## config.mk

```make
export PLATFORM = asap7
export DESIGN_NAME = bitop_rmw_seq_flat
export DESIGN_NICKNAME = d
export VERILOG_FILES = /design/src/rtl/bitop_rmw_seq_pkg.sv /design/src/rtl/bitop_rmw_seq_if.sv /design/src/rtl/bitop_rmw_seq_wdog.sv /design/src/rtl/bitop_rmw_seq.sv /design/src/flat_wrapper.sv
export SDC_FILE = /design/constraint.sdc
export NUM_CORES = 1
export LEC_CHECK = 0
export BUFFER_PORTS_ARGS = -buffer_cell BUFx2_ASAP7_75t_R
export CORE_UTILIZATION = 47
export CORNER = BC
export CTS_CLUSTER_SIZE = 8
export DETAILED_ROUTE_END_ITERATION = 8
export PLACE_DENSITY = 0.82
export SLEW_MARGIN = 20
export SYNTH_ARGS = -nofsm -noshare
export SYNTH_HDL_FRONTEND = slang
export SYNTH_HIERARCHICAL = 1
export SYNTH_MINIMUM_KEEP_SIZE = 0
export SYNTH_SLANG_ARGS = --single-unit
export TNS_END_PERCENT = 1
```

## constraint.sdc

```tcl
# times in ps, capacitances in fF
create_clock -name clk -period 240 [get_ports clk]
set_clock_uncertainty 20 [all_clocks]
set_input_delay 12 -clock clk [delete_from_list [all_inputs] [get_ports clk]]
set_output_delay 12 -clock clk [all_outputs]
set_load 2 [all_outputs]
```

## src/rtl/bitop_rmw_seq_pkg.sv

```systemverilog
// Shared types and helpers for the bit-instruction read-modify-write sequencer.
// Optional feature macro used by the sequencer: BITOP_RMW_WDOG_EN (memory-ack watchdog).
package bitop_rmw_pkg;

    typedef enum logic [2:0] {
        IDLE = 3'd0,
        RD   = 3'd1,
        EXEC = 3'd2,
        WR   = 3'd3,
        DONE = 3'd4
    } state_t;

    localparam logic [2:0] OP_GETBIT  = 3'b000;
    localparam logic [2:0] OP_NGETBIT = 3'b001;
    localparam logic [2:0] OP_SETBIT  = 3'b010;
    localparam logic [2:0] OP_NSETBIT = 3'b011;

    // bitops B operand: a single 1 so setbit is SET and nsetbit is RES
    localparam logic [15:0] BO_B_CONST = 16'h0001;

    // Set-type ops modify the byte and need a write-back
    function automatic logic is_set_op(input logic [2:0] op);
        return (op == OP_SETBIT) || (op == OP_NSETBIT);
    endfunction

    // Only the four bit opcodes are meaningful to this sequencer
    function automatic logic is_legal_op(input logic [2:0] op);
        return (op == OP_GETBIT) || (op == OP_NGETBIT) || is_set_op(op);
    endfunction

endpackage

```

## src/rtl/bitop_rmw_seq_if.sv

```systemverilog
// Command, memory, bitops and completion signals of the RMW sequencer.
// slave = the sequencer itself; master = decode/memory/bitops environment.
interface bitop_rmw_seq_if;
    logic        cmd_valid;
    logic        cmd_ready;
    logic [2:0]  cmd_op;
    logic [2:0]  cmd_bit;
    logic [15:0] cmd_addr;

    logic        mem_req;
    logic        mem_we;
    logic [15:0] mem_addr;
    logic [7:0]  mem_wdata;
    logic [7:0]  mem_rdata;
    logic        mem_ack;

    logic [15:0] bo_a;
    logic [15:0] bo_b;
    logic [15:0] bo_c;
    logic [2:0]  bo_opp;
    logic [15:0] bo_out;
    logic [7:0]  bo_flags;

    logic        done_valid;
    logic [7:0]  done_result;
    logic [7:0]  done_flags;
    logic        done_flags_we;
    logic        done_err;

    modport slave (
        input  cmd_valid, cmd_op, cmd_bit, cmd_addr,
        output cmd_ready,
        output mem_req, mem_we, mem_addr, mem_wdata,
        input  mem_rdata, mem_ack,
        output bo_a, bo_b, bo_c, bo_opp,
        input  bo_out, bo_flags,
        output done_valid, done_result, done_flags, done_flags_we, done_err
    );

    modport master (
        output cmd_valid, cmd_op, cmd_bit, cmd_addr,
        input  cmd_ready,
        input  mem_req, mem_we, mem_addr, mem_wdata,
        output mem_rdata, mem_ack,
        input  bo_a, bo_b, bo_c, bo_opp,
        output bo_out, bo_flags,
        input  done_valid, done_result, done_flags, done_flags_we, done_err
    );
endinterface

```

## src/rtl/bitop_rmw_seq_wdog.sv

```systemverilog
// Memory-ack watchdog: counts cycles a request waits without an ack.
// Instantiated by bitop_rmw_seq only when BITOP_RMW_WDOG_EN is defined.
module bitop_rmw_wdog #(
    parameter int TIMEOUT_CYCLES = 255
) (
    input  logic clk,
    input  logic reset_n,
    input  logic clear,
    input  logic busy,
    output logic expired
);
    // Compare against limit-1 so a request lasting exactly TIMEOUT_CYCLES
    // cycles expires on its last cycle; an ack that cycle clears busy and wins.
    localparam logic [7:0] LIMIT_M1 = 8'(TIMEOUT_CYCLES - 1);

    logic [7:0] count_r;

    // Wait counter: cleared on entry to a memory phase, saturating increment
    always_ff @(posedge clk or negedge reset_n) begin
        if (!reset_n) begin
            count_r <= 8'h00;
        end else if (clear) begin
            count_r <= 8'h00;
        end else if (busy && (count_r != 8'hFF)) begin
            count_r <= count_r + 8'h01;
        end else begin
            count_r <= count_r;
        end
    end

    assign expired = busy && (count_r == LIMIT_M1);
endmodule

```

## src/rtl/bitop_rmw_seq.sv

```systemverilog
// Read-modify-write sequencer around the combinational bitops unit.
// Optional memory-ack watchdog compiled in with BITOP_RMW_WDOG_EN.
module bitop_rmw_seq
    import bitop_rmw_pkg::*;
#(
    parameter int TIMEOUT_CYCLES = 255
) (
    input  logic              clk,
    input  logic              reset_n,
    bitop_rmw_seq_if.slave    bus
);
    if ((TIMEOUT_CYCLES < 1) || (TIMEOUT_CYCLES > 255)) begin : g_bad_timeout
        $error("bitop_rmw_seq: TIMEOUT_CYCLES must be 1..255");
    end

    state_t      state_r, next_state_s;
    logic [2:0]  op_r, bit_r;
    logic [15:0] addr_r;
    logic [7:0]  operand_r, result_r, flags_r;
    logic        cmd_ready_r, mem_req_r, mem_we_r;
    logic        done_valid_r, done_flags_we_r, done_err_r;
    logic [15:0] bo_b_r;
    logic        cmd_ready_d, mem_req_d, mem_we_d;
    logic        done_valid_d, done_flags_we_d, done_err_d;
    logic        accept_s, ack_s, tmo_s;
    logic        unused_bo_hi_s;

    assign accept_s       = bus.cmd_valid && cmd_ready_r;
    assign ack_s          = bus.mem_ack && mem_req_r;   // stray acks are ignored
    assign unused_bo_hi_s = ^bus.bo_out[15:8];

`ifdef BITOP_RMW_WDOG_EN
    logic wdog_clear_s, wdog_busy_s, wdog_expired_s;
    assign wdog_clear_s = (next_state_s != state_r) && ((next_state_s == RD) || (next_state_s == WR));
    assign wdog_busy_s  = mem_req_r && !bus.mem_ack;
    bitop_rmw_wdog #(.TIMEOUT_CYCLES(TIMEOUT_CYCLES)) u_wdog (
        .clk     (clk),
        .reset_n (reset_n),
        .clear   (wdog_clear_s),
        .busy    (wdog_busy_s),
        .expired (wdog_expired_s)
    );
    assign tmo_s = wdog_expired_s;
`else
    assign tmo_s = 1'b0;
`endif

    // State register
    always_ff @(posedge clk or negedge reset_n) begin
        if (!reset_n) begin
            state_r <= IDLE;
        end else begin
            state_r <= next_state_s;
        end
    end

    // Next-state decode
    always_comb begin
        next_state_s = state_r;
        case (state_r)
            IDLE: begin
                if (accept_s) begin
                    next_state_s = is_legal_op(bus.cmd_op) ? RD : DONE;
                end else begin
                    next_state_s = IDLE;
                end
            end
            RD: begin
                if (ack_s)      next_state_s = EXEC;
                else if (tmo_s) next_state_s = DONE;
                else            next_state_s = RD;
            end
            EXEC:    next_state_s = is_set_op(op_r) ? WR : DONE;
            WR: begin
                if (ack_s || tmo_s) next_state_s = DONE;
                else                next_state_s = WR;
            end
            DONE:    next_state_s = IDLE;
            default: next_state_s = IDLE;
        endcase
    end

    // Output decode from the upcoming state so every output leaves a flop
    always_comb begin
        cmd_ready_d     = (next_state_s == IDLE);
        mem_req_d       = (next_state_s == RD) || (next_state_s == WR);
        mem_we_d        = (next_state_s == WR);
        done_valid_d    = (next_state_s == DONE);
        done_flags_we_d = 1'b0;
        done_err_d      = 1'b0;
        if (next_state_s == DONE) begin
            case (state_r)
                IDLE:    done_err_d = 1'b1;             // illegal opcode
                RD, WR:  done_err_d = tmo_s;            // watchdog expiry
                EXEC:    done_flags_we_d = !is_set_op(op_r);
                default: done_err_d = 1'b0;
            endcase
        end else begin
            done_err_d = 1'b0;
        end
    end

    // Control output registers; async reset forces every output low
    always_ff @(posedge clk or negedge reset_n) begin
        if (!reset_n) begin
            cmd_ready_r     <= 1'b0;
            mem_req_r       <= 1'b0;
            mem_we_r        <= 1'b0;
            done_valid_r    <= 1'b0;
            done_flags_we_r <= 1'b0;
            done_err_r      <= 1'b0;
            bo_b_r          <= 16'h0000;
        end else begin
            cmd_ready_r     <= cmd_ready_d;
            mem_req_r       <= mem_req_d;
            mem_we_r        <= mem_we_d;
            done_valid_r    <= done_valid_d;
            done_flags_we_r <= done_flags_we_d;
            done_err_r      <= done_err_d;
            bo_b_r          <= BO_B_CONST;
        end
    end

    // Command latch on accept; address stays put until the next accept
    always_ff @(posedge clk or negedge reset_n) begin
        if (!reset_n) begin
            op_r   <= 3'b000;
            bit_r  <= 3'b000;
            addr_r <= 16'h0000;
        end else if (accept_s) begin
            op_r   <= bus.cmd_op;
            bit_r  <= bus.cmd_bit;
            addr_r <= bus.cmd_addr;
        end else begin
            op_r   <= op_r;
            bit_r  <= bit_r;
            addr_r <= addr_r;
        end
    end

    // Operand capture from the read, result/flags capture in EXEC
    always_ff @(posedge clk or negedge reset_n) begin
        if (!reset_n) begin
            operand_r <= 8'h00;
            result_r  <= 8'h00;
            flags_r   <= 8'h00;
        end else if ((state_r == RD) && ack_s) begin
            operand_r <= bus.mem_rdata;
        end else if (state_r == EXEC) begin
            result_r  <= bus.bo_out[7:0];
            flags_r   <= bus.bo_flags;
        end else begin
            operand_r <= operand_r;
            result_r  <= result_r;
            flags_r   <= flags_r;
        end
    end

    assign bus.cmd_ready     = cmd_ready_r;
    assign bus.mem_req       = mem_req_r;
    assign bus.mem_we        = mem_we_r;
    assign bus.mem_addr      = addr_r;
    assign bus.mem_wdata     = result_r;
    assign bus.bo_a          = {8'h00, operand_r};
    assign bus.bo_b          = bo_b_r;
    assign bus.bo_c          = {13'b0_0000_0000_0000, bit_r};
    assign bus.bo_opp        = op_r;
    assign bus.done_valid    = done_valid_r;
    assign bus.done_result   = result_r;
    assign bus.done_flags    = flags_r;
    assign bus.done_flags_we = done_flags_we_r;
    assign bus.done_err      = done_err_r;
endmodule

```

## src/flat_wrapper.sv

```systemverilog
// flat-port wrapper written by rule: the top's interface ports become plain ports
module bitop_rmw_seq_flat import bitop_rmw_pkg::*;
#(
    parameter int TIMEOUT_CYCLES = 255
)
  (clk, reset_n, bus_cmd_valid, bus_cmd_op, bus_cmd_bit, bus_cmd_addr, bus_cmd_ready, bus_mem_req, bus_mem_we, bus_mem_addr, bus_mem_wdata, bus_mem_rdata, bus_mem_ack, bus_bo_a, bus_bo_b, bus_bo_c, bus_bo_opp, bus_bo_out, bus_bo_flags, bus_done_valid, bus_done_result, bus_done_flags, bus_done_flags_we, bus_done_err);
  bitop_rmw_seq_if bus_i ();
  input  logic clk;
  input  logic reset_n;
  input wire logic [$bits(bus_i.cmd_valid)-1:0] bus_cmd_valid;
  input wire logic [$bits(bus_i.cmd_op)-1:0] bus_cmd_op;
  input wire logic [$bits(bus_i.cmd_bit)-1:0] bus_cmd_bit;
  input wire logic [$bits(bus_i.cmd_addr)-1:0] bus_cmd_addr;
  output wire logic [$bits(bus_i.cmd_ready)-1:0] bus_cmd_ready;
  output wire logic [$bits(bus_i.mem_req)-1:0] bus_mem_req;
  output wire logic [$bits(bus_i.mem_we)-1:0] bus_mem_we;
  output wire logic [$bits(bus_i.mem_addr)-1:0] bus_mem_addr;
  output wire logic [$bits(bus_i.mem_wdata)-1:0] bus_mem_wdata;
  input wire logic [$bits(bus_i.mem_rdata)-1:0] bus_mem_rdata;
  input wire logic [$bits(bus_i.mem_ack)-1:0] bus_mem_ack;
  output wire logic [$bits(bus_i.bo_a)-1:0] bus_bo_a;
  output wire logic [$bits(bus_i.bo_b)-1:0] bus_bo_b;
  output wire logic [$bits(bus_i.bo_c)-1:0] bus_bo_c;
  output wire logic [$bits(bus_i.bo_opp)-1:0] bus_bo_opp;
  input wire logic [$bits(bus_i.bo_out)-1:0] bus_bo_out;
  input wire logic [$bits(bus_i.bo_flags)-1:0] bus_bo_flags;
  output wire logic [$bits(bus_i.done_valid)-1:0] bus_done_valid;
  output wire logic [$bits(bus_i.done_result)-1:0] bus_done_result;
  output wire logic [$bits(bus_i.done_flags)-1:0] bus_done_flags;
  output wire logic [$bits(bus_i.done_flags_we)-1:0] bus_done_flags_we;
  output wire logic [$bits(bus_i.done_err)-1:0] bus_done_err;
  assign bus_i.cmd_valid = bus_cmd_valid;
  assign bus_i.cmd_op = bus_cmd_op;
  assign bus_i.cmd_bit = bus_cmd_bit;
  assign bus_i.cmd_addr = bus_cmd_addr;
  assign bus_cmd_ready = bus_i.cmd_ready;
  assign bus_mem_req = bus_i.mem_req;
  assign bus_mem_we = bus_i.mem_we;
  assign bus_mem_addr = bus_i.mem_addr;
  assign bus_mem_wdata = bus_i.mem_wdata;
  assign bus_i.mem_rdata = bus_mem_rdata;
  assign bus_i.mem_ack = bus_mem_ack;
  assign bus_bo_a = bus_i.bo_a;
  assign bus_bo_b = bus_i.bo_b;
  assign bus_bo_c = bus_i.bo_c;
  assign bus_bo_opp = bus_i.bo_opp;
  assign bus_i.bo_out = bus_bo_out;
  assign bus_i.bo_flags = bus_bo_flags;
  assign bus_done_valid = bus_i.done_valid;
  assign bus_done_result = bus_i.done_result;
  assign bus_done_flags = bus_i.done_flags;
  assign bus_done_flags_we = bus_i.done_flags_we;
  assign bus_done_err = bus_i.done_err;
  bitop_rmw_seq #(.TIMEOUT_CYCLES(TIMEOUT_CYCLES)) u_core (.clk(clk), .reset_n(reset_n), .bus(bus_i));
endmodule
```

Word level (Yosys, flattened, before mapping):

Cells that the tools add are included.

* register bits: 56
* logic and storage cells: 49
* input port bits: 58
* output and inout port bits: 97

* multiplexer cells: 10
* bitwise logic cells: 1
* equality and inequality tests: 11
* reductions and logical operators: 13

Operator list (number)
* $eq A3 B2 Y1 const B: 7
* $mux W3: 4
* $pmux W3 S4: 1
* $eq A3 B1 Y1 const B: 3
* $logic_not A3 Y1: 3
* $logic_or A1 B1 Y1: 5
* $mux W1: 4
* $eq A3 B3 Y1 const B: 1
* $logic_and A1 B1 Y1: 3
* $mux W2: 1
* $reduce_and A2 Y1: 1
* $logic_not A1 Y1: 1
* $not A1 Y1: 1

Logic depth before layout (Yosys ltp):

Gate-level depths: netlist of the first run.

* depth in word-level cells: 8
* depth in mapped cells: 6

Least setup slack after synthesis of the first run:

OpenSTA, ideal clock, no wires.

* kind: reg2reg
* from: register u_core.state_r[0]
* to: register u_core.operand_r[3]
* arrival: 152.0 ps
* path slack: 62.8 ps
* buffers on the path: 2
* clock period less this slack: 177.2 ps
* cell stages (with the launch flop): 7
* data required time: 214.8 ps
* cells stage by stage: DFFASRHQNx1 INVx4 AND4x1 BUFx6f BUFx12f NOR2x1 AO21x2

* longest elaborated chain between the ends: 2

Ends and longest elaborated chain
* start, declared: RTL line bitop_rmw_seq.sv:16 `state_t state_r, next_state_s;`
* start signal, assigned: RTL line bitop_rmw_seq.sv:53 `state_r <= next_state_s;`
* $eq A3 B1 Y1: RTL line bitop_rmw_seq.sv:147 `end else if ((state_r == RD) && ack_s) begin`
* $logic_and A1 B1 Y1: RTL line bitop_rmw_seq.sv:147
* end signal, assigned: RTL line bitop_rmw_seq.sv:148 `operand_r <= bus.mem_rdata;`
* end signal, assigned: RTL line bitop_rmw_seq.sv:153 `operand_r <= operand_r;`
* end, declared: RTL line bitop_rmw_seq.sv:19 `logic [7:0] operand_r, result_r, flags_r;`

Every way passes these cells.
A chain may end at the register's enable or synchronous reset.

Worst setup path in the final report of the first run:

* from: register u_core.state_r[0]
* to: register u_core.result_r[3], in the netlist u_core/bus.done_result[3]

* longest elaborated chain between the ends: 4
* elaborated cells between the ends (all ways): 5

Ends and longest elaborated chain
* $eq A3 B1 Y1: RTL line bitop_rmw_seq.sv:147
* $logic_and A1 B1 Y1: RTL line bitop_rmw_seq.sv:147
* $not A1 Y1 (no source line)
* $reduce_and A2 Y1 (no source line) *
* end signal, assigned: RTL line bitop_rmw_seq.sv:150 `result_r <= bus.bo_out[7:0];`
* end signal, assigned: RTL line bitop_rmw_seq.sv:154 `result_r <= result_r;`
* end, declared: RTL line bitop_rmw_seq.sv:19

Every way passes the cells marked *; elsewhere a longest branch is shown, timed or not.

==> results of run 1 <==
-- cells in the final DEF, fill, tap and decap left out, drive strengths merged, types with 2 or more instances in the layout --
master	n
AND2	16
AND3	23
AND4	2
AO21	43
BUF	278
DFFASRHQN	54
INV	61
NAND2	5
NOR2	8
OA21	6
OR2	2
OR3	3
OR4	2
TIEHI	55
TIELO	36
-- cells in the mapped netlist --
cell type | number | share of area [%]
AND5x1 | 1 | 0.31
OR2x2 | 2 | 0.46
TIELOx1 | 1 | 0.12
AO21x2 | 1 | 0.27
AND3x2 | 1 | 0.27
INVx4 | 1 | 0.23
NOR2x1 | 8 | 1.9
AO21x1 | 42 | 9.8
INVx1 | 58 | 6.7
AND3x1 | 22 | 5.1
AND2x2 | 16 | 3.7
NOR3x1 | 1 | 0.43
OR3x1 | 3 | 0.70
BUFx12f | 1 | 0.70
OAI21x1 | 1 | 0.31
NAND2x1 | 5 | 1.2
INVx2 | 1 | 0.15
BUFx6f | 1 | 0.39
DFFASRHQNx1 | 54 | 54
BUFx3 | 2 | 0.46
OA21x2 | 6 | 1.6
BUFx2 | 50 | 9.7
OR4x1 | 2 | 0.54
TIEHIx1 | 1 | 0.12
AND4x1 | 2 | 0.54
-- worst register-to-register path: cells and delay by family, from the launching register on --
family	cells	stage delay (ps)
compound gates	1	15
buf+inv	2	27
flops	1	66
simple gates	2	77
-- path summary, 6_finish.rpt --
path                                                    endpoint
min reg2reg                   u_core/bus.done_flags_we$_DFF_PN0_
max in group asynchronous   u_core/bus.done_flags[7]$_DFFE_PN0P_
max reg2reg                u_core/bus.done_result[3]$_DFFE_PN0P_
min                           u_core/bus.mem_addr[1]$_DFFE_PN0P_
max                        u_core/bus.done_result[3]$_DFFE_PN0P_
min in group asynchronous     u_core/bus.mem_addr[8]$_DFFE_PN0P_
-- power groups by stage --
| stage | clock (mW) | sequential, mW | combinational, mW |
|---|---|---|---|
| 2_1_floorplan | 0 | 0.625 | 0.580 |
| 3_3_place_gp | 0 | 0.631 | 0.782 |
| 3_5_place_dp | 0 | 0.635 | 0.788 |
| 4_1_cts | 0.154 | 0.624 | 0.884 |
| 5_1_grt | 0.161 | 0.632 | 0.975 |
| 6_report | 0.153 | 0.625 | 0.932 |
-- logic make-up (layout without fill, tap and decap cells) --
family	count (synthesis)	in the layout	synth area share, %
compound gates	50	50	12.0
flops	54	54	54.4
other cells	2	91	0.232
simple gates	63	63	15.1
buf+inv	114	339	18.4
-- repair_timing --
item                                    4_1_cts  5_1_grt
endpoints found under the hold margin       106       84
hold buffers                                101       58
endpoints found under the setup margin        0        0
-- final cells by class --
class | count | area, µm² | share of cell area, %
repair buffers | 272 | 19.9 | 33.3
tie cells | 91 | 3.98 | 6.67
flip-flops and latches | 54 | 20.5 | 34.3
clock inverters | 1 | 0.0729 | 0.122
multi-input cells | 113 | 10.2 | 17.1
inverters | 60 | 2.68 | 4.50
clock buffers | 6 | 0.539 | 0.904
well taps | 64 | 1.87 | 3.13
-- routing by layer --
layer	track usage (%)	routed length, µm	vias to the layer above
M7	0	0	-
M6	0	0	0
M5	3.45	60	0
M4	4.79	111	85
M3	20.6	544	268
M2	16.3	297	1806
M1	-	-	1356
-- stage by stage --
stage               util (%)  hold WS, ps  instance area [µm²]
global placement        61.7         6.79                 47.5
CTS                     72.0        -29.8                 55.4
finish                  77.5         1.29                 59.7
detailed placement      61.7         7.07                 47.5
floorplan                  -        -24.9                 41.6
global route            77.5       -0.835                 59.7
-- sequential cells by signal, indices dropped and copies added (netlist names) --
name / flops
u_core/bus.done_valid: 1
u_core/bus.done_err: 1
u_core/bus.mem_we: 1
u_core/bus.done_flags: 8
u_core/bit_r: 3
u_core/operand_r: 8
u_core/bus.mem_addr: 16
u_core/bus.done_result: 8
u_core/bus.bo_opp: 3
u_core/bus.bo_b: 1
u_core/bus.cmd_ready: 1
u_core/state_r: 2
u_core/bus.done_flags_we: 1
==> metrics, run 1 <==
status=complete, no violations; Synthesis Warnings=33; WL/cell=1.53 µm; post-route minimum period=216 ps; CP bufs+invs=2; crit path kind=flop to flop; GP Congestion=0.534; Nets=655; CP startpoint kind=flop; dpl ws=45.9 ps; H-tree levels=2; grt total ovfl=0; vias=3515; initial cell density of the core=48.9%; dpl cells=495; Post-Layout Cell Count=661; io pins=155; Residual DRC=0; crit path from=u_core/state_r[0]$_DFF_PN0_; pwr dens=28600 nW/µm²; Comb pwr share=54.5%; r2r startpoint=u_core/state_r[0]$_DFF_PN0_; first-pass GRT wire length=1450 µm; R2R cell count=5; CP endpoint kind=flop; Net Sw Frac=37.6%; Cell Int Power=1.07 mW; hpwl dp=592 µm; Psw=0.642 mW; Hold Startpoint=bus_cmd_addr[1]; final count of pins violating max slew=0; fill count=340; reg-to-reg slack, setup=24 ps; Rows=32; maximum fanout along the worst path=16; sequential element share of the synthesized area=54.4%; IO Port Bufs=110; WP data required=250 ps; die area=120 µm²; Worst Path Arrival=226 ps; worst setup margin=23.9 ps; Reg power frac=36.5%; Tightest Hold Check Type=primary input to flop; WL final=1010 µm; clock slew at reported path FFs=36 ps; Worst path slowest cell=DFFASRHQNx1; Top Family by Delay on Critical Path=simple AND/OR/NAND/NOR gates; Worst path max stage delay=66 ps; First-pass DRT Iterations=4; Mapped Cells=283; Tot GR Track Use=9.27%; CTS tree=done; clock share of power=8.9%; VDD IR max=7.82 mV; Leak=27.7 nW; Max Freq=4630 MHz; fin crit share=90.1%; post-cts gate resize count=0; post-route ant nets=0; Unique masters post-synth=25; CTS Buffer Depth=2; hold path depth=6; total core area=77.0 µm²; post-CTS setup repair buffer count=0; post-synthesis area per instance=0.133 µm²; vias in the first global route=3179; crit-path cells=INVx4 > OR3x1 > OR2x2 > BUFx2 > OA21x2; Die W=11.0 µm; # clock sinks=54; maxcap violations=0; final hold vios=0; Yosys reg bits=54; Area Growth Syn to Fin=58.5%; share of cells above drive strength 1=51.4%; clock buffer count from CTS=5; Iteration-0 DRC Markers=51; Power Total=1.71 mW; relative slew slack=57.1%; Sum Neg Setup Slack=0 ps; Die Height=11.0 µm; # setup viols final=0; worst skew pair latency=41 ps; Inserted Diodes=0; clk root buf=BUFx2; Worst Tran Pin Value=137 ps; number of stages on the worst setup path=5; Via density=5.32; Synth Cell Area=37.7 µm²; RSZ-0062 raised after global routing=false; largest net degree at the start of global routing=55
(Power assumes the default switching activity.)
==> run 2: changes to the inputs <==
--- a/config.mk
+++ b/config.mk
@@ -6,11 +6,11 @@
 export NUM_CORES = 1
 export LEC_CHECK = 0
 export BUFFER_PORTS_ARGS = -buffer_cell BUFx2_ASAP7_75t_R
-export CORE_UTILIZATION = 47
+export CORE_UTILIZATION = 50
 export CORNER = BC
 export CTS_CLUSTER_SIZE = 8
 export DETAILED_ROUTE_END_ITERATION = 8
-export PLACE_DENSITY = 0.82
+export PLACE_DENSITY = 0.86
 export SLEW_MARGIN = 20
 export SYNTH_ARGS = -nofsm -noshare
 export SYNTH_HDL_FRONTEND = slang
==> constraint.sdc (replaced) <==
# times in ps, capacitances in fF
create_clock -name clk -period 270 [get_ports clk]
set_clock_uncertainty 20 [all_clocks]
set_input_delay 13.5 -clock clk [delete_from_list [all_inputs] [get_ports clk]]
set_output_delay 13.5 -clock clk [all_outputs]
set_load 2 [all_outputs]
==> run 2 against run 1 <==
Against the previous run:
- cell area fell by 0.95%
- non-clock buffer count fell by 10
- via count rose by 2.8%
- setup slack improved by 24 ps
- die area fell by 4.9%
- critical endpoint is now u_core/operand_r[3]$_DFFE_PN0P_
==> metrics, run 2 (synthesis gave the netlist of run 1 again) <==
IO Port Bufs=110 (unchanged); M3 wire length=513 µm (-5.7%); Comb pwr share=52.9% (-1.6 points); post-CTS setup repair buffer count=0 (unchanged); final count of pins violating max slew=0 (unchanged); Worst path max stage delay=66 ps (about the same); Leak=27.4 nW (-1.1%); Tightest Hold Check Type=primary input to flop; Top Family by Delay on Critical Path=flip-flops; Via density=5.56 (+4.5%); post-route ant nets=0 (unchanged); WL final=1020 µm (+0.89%); Sum Neg Setup Slack=0 ps (unchanged); Die Height=10.7 µm (-2.5%); # setup viols final=0 (unchanged); Iteration-0 DRC Markers=58 (+14%); CP endpoint kind=flop; maximum fanout along the worst path=17 (+1); pwr dens=25900 nW/µm² (-9.6%); die area=114 µm² (-4.9%); WL/cell=1.57 µm (+2.6%); hpwl dp=606 µm (+2.3%); CP bufs+invs=2 (unchanged); final hold vios=0 (unchanged); RSZ-0062 raised after global routing=false; largest net degree at the start of global routing=55 (unchanged); clock buffer count from CTS=5 (unchanged); worst setup margin=47.4 ps (+23.5 ps); vias=3612 (+2.8%); max FFs per register=16 (unchanged); dpl ws=59.2 ps (+13.3 ps); H-tree levels=2 (unchanged); fin crit share=82.4% (-7.6 points); R2R cell count=4 (-1); Worst Path Arrival=233 ps (+7 ps); VDD IR max=6.23 mV (-20%); Reg power frac=36.4% (about the same); GP Congestion=0.543 (+1.5%); Inserted Diodes=0 (unchanged); clock slew at reported path FFs=35 ps (about the same); vias in the first global route=3262 (+2.6%); total core area=72.3 µm² (-6.1%); relative slew slack=57.0% (-0.18 points); Max Freq=4490 MHz (-2.9%); end-of-flow core utilization=81.7% (+4.2 points); first-pass GRT wire length=1440 µm (-0.76%); CP startpoint kind=flop; CTS Buffer Depth=2 (unchanged); io pins=155 (unchanged); worst skew pair latency=43 ps (+2 ps); CTS tree=done; M2 wire length=292 µm (-1.7%); hold path depth=6 (unchanged); grt total ovfl=0 (unchanged); # clock sinks=54 (unchanged); initial cell density of the core=52.1% (+3.2 points); share of cells above drive strength 1=50.7% (-0.74 points); WP data required=280 ps (+31 ps); Net Sw Frac=37.3% (-0.21 points); clock share of power=10.7% (+1.8 points); DR WL M4=160 µm (+44%); most common cell after layout, fill and taps aside=BUFx2; Nets=645 (-1.5%); First-pass DRT Iterations=4 (unchanged); post-route minimum period=223 ps (+6.47 ps); clk root buf=BUFx2; crit-path cells=INVx4 > AND4x1 > AO21x2 > BUFx2; Rows=31 (-3.1%); Cell Int Power=0.960 mW (-10%); Residual DRC=0 (unchanged); Power Total=1.53 mW (-10%); commonest cells after routing, fill and taps aside=266 x BUFx2, 58 x INVx1, 55 x TIEHIx1; crit path kind=flop to flop; Worst Tran Pin Value=138 ps (+0.570 ps); Die W=10.7 µm (-2.5%); status=complete, no violations; number of stages on the worst setup path=4 (-1); Area Growth Syn to Fin=56.9%; maxcap violations=0 (unchanged); Psw=0.572 mW (-11%); Worst path slowest cell=DFFASRHQNx1; Tot GR Track Use=9.85% (+0.58 points)
-- run 2: cell types whose count changed in the layout (fill, tap and decap cells not counted) --
| cell | before | now |
|---|---|---|
| BUFx12 | 0 | 1 |
| BUFx2 | 274 | 266 |
| BUFx3 | 3 | 2 |
| INVx3 | 1 | 0 |
-- run 2: per-stage QoR --
stage	hold slack [ps]	instance area, µm²	std cells
2_1_floorplan	-23.4	41.6	372
3_3_place_gp	8.25	47.3	492
3_5_place_dp	8.46	47.3	492
4_1_cts	-27.9	55.6	602
5_1_grt	0.170	59.1	650
6_report	0.191	59.1	650
-- run 2: what timing repair did --
item                                   CTS  global route
endpoints found under the hold margin  106            78
resized for setup                        0             0
hold buffers                           102            48
-- run 2: power groups by stage --
stage / registers, mW / logic [mW] / clock network (mW)
after floorplan: 0.556 / 0.515 / 0
after global placement: 0.562 / 0.691 / 0
after detailed placement: 0.565 / 0.700 / 0
after CTS: 0.556 / 0.773 / 0.164
after global routing: 0.564 / 0.841 / 0.171
final: 0.558 / 0.810 / 0.164
-- run 2: area by class of cell --
cell class | count | area (µm²)
Sequential cell | 54 | 20.5
Timing Repair Buffer | 262 | 19.1
Fill cell | 297 | 13.2
Multi-Input combinational cell | 113 | 10.2
Tie cell | 91 | 3.98
Inverter | 60 | 2.68
Tap cell | 62 | 1.81
Clock buffer | 8 | 0.846
-- run 2: final timing paths --
check | to | start | slack [ps]
max | u_core/operand_r[3]$_DFFE_PN0P_ | u_core/state_r[0]$_DFF_PN0_ | 47
min | u_core/bus.mem_we$_DFF_PN0_ | bus_mem_ack | 0.2
max reg2reg | u_core/operand_r[3]$_DFFE_PN0P_ | u_core/state_r[0]$_DFF_PN0_ | 47
min reg2reg | u_core/bus.done_flags_we$_DFF_PN0_ | u_core/bus.bo_opp[1]$_DFFE_PN0P_ | 28
max in group asynchronous | u_core/bit_r[0]$_DFFE_PN0P_ | reset_n | 158
min in group asynchronous | u_core/bus.bo_opp[1]$_DFFE_PN0P_ | reset_n | 7
-- run 2: tightest hold or removal path, delay by kind of cell --
family / cells / cell delay (ps)
simple gates: 1 / 11
buf+inv: 4 / 41
compound gates: 1 / 12
-- run 2: layer usage --
metal | share of wire (%) | track usage [%] | vias up
M2 | 29 | 17.4 | 1852
M1 | - | - | 1337
M3 | 50 | 21.3 | 348
M5 | 5.5 | 3.45 | 0
M6 | 0 | 0 | 0
M4 | 16 | 5.99 | 75
M7 | 0 | 0 | -
==> run 3: changes to the inputs <==
--- a/config.mk
+++ b/config.mk
@@ -5,12 +5,13 @@
 export SDC_FILE = /design/constraint.sdc
 export NUM_CORES = 1
 export LEC_CHECK = 0
+export ABC_AREA = 1
 export BUFFER_PORTS_ARGS = -buffer_cell BUFx2_ASAP7_75t_R
-export CORE_UTILIZATION = 50
+export CORE_UTILIZATION = 42
 export CORNER = BC
 export CTS_CLUSTER_SIZE = 8
 export DETAILED_ROUTE_END_ITERATION = 8
-export PLACE_DENSITY = 0.86
+export PLACE_DENSITY = 0.77
 export SLEW_MARGIN = 20
 export SYNTH_ARGS = -nofsm -noshare
 export SYNTH_HDL_FRONTEND = slang
==> constraint.sdc (replaced) <==
# times in ps, capacitances in fF
create_clock -name clk -period 200 [get_ports clk]
set_clock_uncertainty 20 [all_clocks]
set_input_delay 10 -clock clk [delete_from_list [all_inputs] [get_ports clk]]
set_output_delay 10 -clock clk [all_outputs]
set_load 2 [all_outputs]
==> run 3 against run 2 <==
Against the previous run:
- the flow now finishes with violations (negative setup slack)
- register-to-register slack lost 50 ps
- die area grew 16%
- final cell count grew 8.9%
- global-route usage shrank 2.2 points
- sequential power grew 52%
- largest power group unchanged
- clock power is essentially flat
- largest cell class is now non-clock buffers
- sequential cell count is the same
- power grew 54%
- hold slack gained 4.3 ps
- synthesized cell count grew 0.35%
- area after synthesis grew 1.0%
==> metrics, run 3 <==
status=complete, but fails checks; failing checks=negative setup slack; Synthesis Warnings=33 (unchanged); reg-to-reg slack, setup=-2 ps (-50 ps); Via density=5.01 (-9.9%); share of the synthesized area in the top cell type=53.8% (-0.54 points); IO Port Bufs=110 (unchanged); Reg area=20.5 µm² (unchanged); max FFs per register=16 (unchanged); Die Height=11.5 µm (+7.8%); CP endpoint kind=flop; GP Congestion=0.548 (+0.92%); fill count=422 (+42%); WL/cell=1.43 µm (-9.1%); dpl ws=18.6 ps (-40.7 ps); initial cell density of the core=43.8% (-8.2 points); Inserted Diodes=0 (unchanged); top cells by area, synth=DFFASRHQNx1 54%, BUFx2 8.8%, NOR2x1 8.3%; final hold vios=0 (unchanged); clock slew at reported path FFs=32 ps (-3 ps); post-synth top area cell=DFFASRHQNx1; Unique masters post-synth=20 (-20%); Tot GR Track Use=7.65% (-2.2 points); # clock sinks=54 (unchanged); crit-path cells=INVx1 > NAND2x1 > INVx2 > NAND2x2 > BUFx12f > NAND2x1 > OA21x2 > BUFx2; post-synthesis area per instance=0.134 µm² (+0.65%); Synth Cell Area=38.0 µm² (+1.0%); most common cell after layout, fill and taps aside=BUFx2; io pins=155 (unchanged); largest family of logic cells by synthesized area=buffers and inverters; r2r startpoint=u_core/state_r[1]$_DFF_PN0_; final count of pins violating max slew=0 (unchanged); commonest cells after routing, fill and taps aside=314 x BUFx2, 58 x INVx1, 55 x TIEHIx1; Tightest Hold Check Type=primary input to asynchronous set/reset pin; CP startpoint kind=flop; worst setup margin=-2.37 ps (-49.8 ps); Worst path max stage delay=50 ps (-16 ps); Main synth FF type=DFFASRHQNx1; CTS tree=done; first-pass GRT wire length=1350 µm (-5.9%); fraction of registers with async set/reset=100% (unchanged); die area=133 µm² (+16%); H-tree levels=2 (unchanged); most frequent cell after synthesis=INVx1; Post-synth top cells=58 x INVx1, 54 x DFFASRHQNx1, 46 x BUFx2, 36 x NOR2x1, 28 x AO21x1; vias=3544 (-1.9%); Mapped Cells=284 (+0.35%); total core area=86.8 µm² (+20%); grt total ovfl=0 (unchanged); post-synthesis compound-gate area fraction=12.8% (+0.84 points); Max Freq=4940 MHz (+10%); Nets=698 (+8.2%); largest net degree at the start of global routing=44 (-20%); crit path kind=flop to flop; Iteration-0 DRC Markers=27 (-53%); post-route ant nets=0 (unchanged); # setup viols final=2 (+2); worst skew pair latency=41 ps (-2 ps); Residual DRC=0 (unchanged); clock buffer count from CTS=5 (unchanged); WP data required=209 ps (-71 ps); simple-gate share of the synthesized area=15.4% (+0.27 points); First-pass DRT Iterations=3 (-1); Sum Neg Setup Slack=-3.53 ps (-3.53 ps); crit path from=u_core/state_r[1]$_DFF_PN0_; pwr dens=37200 nW/µm² (+43%); CTS Buffer Depth=2 (unchanged); Adder-Cell Fraction of Synth Area=0% (unchanged); clk root buf=BUFx2; vias in the first global route=3118 (-4.4%); maximum fanout along the worst path=31 (+14); sequential element share of the synthesized area=53.8% (-0.54 points); maxcap violations=0 (unchanged); Rows=34 (+9.7%); Worst Tran Pin Value=79.5 ps (-58.2 ps); multi-input logic area=10.7 µm² (+5.2%); end-of-flow core utilization=73.3% (-8.4 points); Yosys reg bits=54 (unchanged); Die W=11.5 µm (+7.8%); Leak=29.3 nW (+7.1%); post-CTS setup repair buffer count=0 (unchanged); Worst path slowest cell=DFFASRHQNx1; fin crit share=101% (+19 points); cell repeated most along the worst path=NAND2x1; post-route minimum period=202 ps (-20.2 ps); Worst Path Arrival=211 ps (-22 ps); relative slew slack=75.1% (+18 points); VDD IR max=9.29 mV (+49%); hpwl dp=568 µm (-6.2%); XOR/XNOR share of the synthesized area=0% (unchanged); share of cells above drive strength 1=53.6% (+2.9 points); WL final=1010 µm (-0.98%); Area Growth Syn to Fin=67.2%
run 3: changes by cell type after synthesis, sizes merged, moves of 3 or more:
cell   delta
NOR2     +29
AND3     -22
NAND2    +20
AND2     -16
AO21     -13
OA21     +10
OR3       -3
run 3: final timing paths:
path,end,cells past startpoint
max,u_core/bus.done_result[4]$_DFFE_PN0P_,8
min,u_core/bus.mem_addr[0]$_DFFE_PN0P_,6
max reg2reg,u_core/bus.done_result[4]$_DFFE_PN0P_,8
min reg2reg,u_core/bus.done_flags[2]$_DFFE_PN0P_,2
max in group asynchronous,u_core/bus.mem_addr[2]$_DFFE_PN0P_,6
min in group clk,u_core/operand_r[6]$_DFFE_PN0P_,6
run 3: worst max-delay path: cells and delay by family (launching register included):
family | cells | cell delay [ps]
buf+inv | 4 | 55
flops | 1 | 50
compound gates | 1 | 17
simple gates | 3 | 37
run 3: cell type report:
type	count	share of cell area [%]
Tie cell	91	6.26
Clock buffer	7	0.802
Timing Repair Buffer	312	36.4
Multi-Input combinational cell	115	16.9
Tap cell	68	3.12
Sequential cell	54	32.2
Inverter	61	4.36
run 3: kinds of logic after synthesis:
family,after synthesis
AOI/OAI and AO/OA,51
buffers and inverters,113
DFF,54
other,2
and+or+nand+nor,64
run 3: metrics by stage:
stage | hold WS (ps) | cells | total power, mW | area [µm²]
global route | 3.63 | 708 | 2.45 | 63.6
finish | 4.45 | 708 | 2.36 | 63.6
floorplan | -26.9 | 373 | 1.64 | 41.9
detailed placement | 1.03 | 504 | 1.93 | 48.6
CTS | -41.7 | 615 | 2.25 | 56.7
global placement | 0.112 | 504 | 1.92 | 48.6
run 3: what timing repair did:
item | in CTS | in global routing
resized for setup | 0 | 2
endpoints found under the hold margin | 106 | 52
setup endpoints to repair | 0 | 1
hold buffers | 104 | 93
run 3: power by group:
group          internal (mW)  switching, mW  leakage (nW)  total [mW]
sequential             0.687          0.159          6.28       0.846
clock                 0.0469          0.118         0.304       0.165
combinational          0.718          0.635          22.7        1.35
run 3: per-layer routing:
metal  GRT usage, %  routed length [µm]  vias up  share of wire (%)
M7                0                   0        -                  0
M5             3.31                  67        0                6.6
M4             3.62                  88       85                8.7
M1                -                   -     1409                  -
M2             15.3                 323     1791                 32
M3             15.4                 533      259                 53
M6                0                   0        0                  0
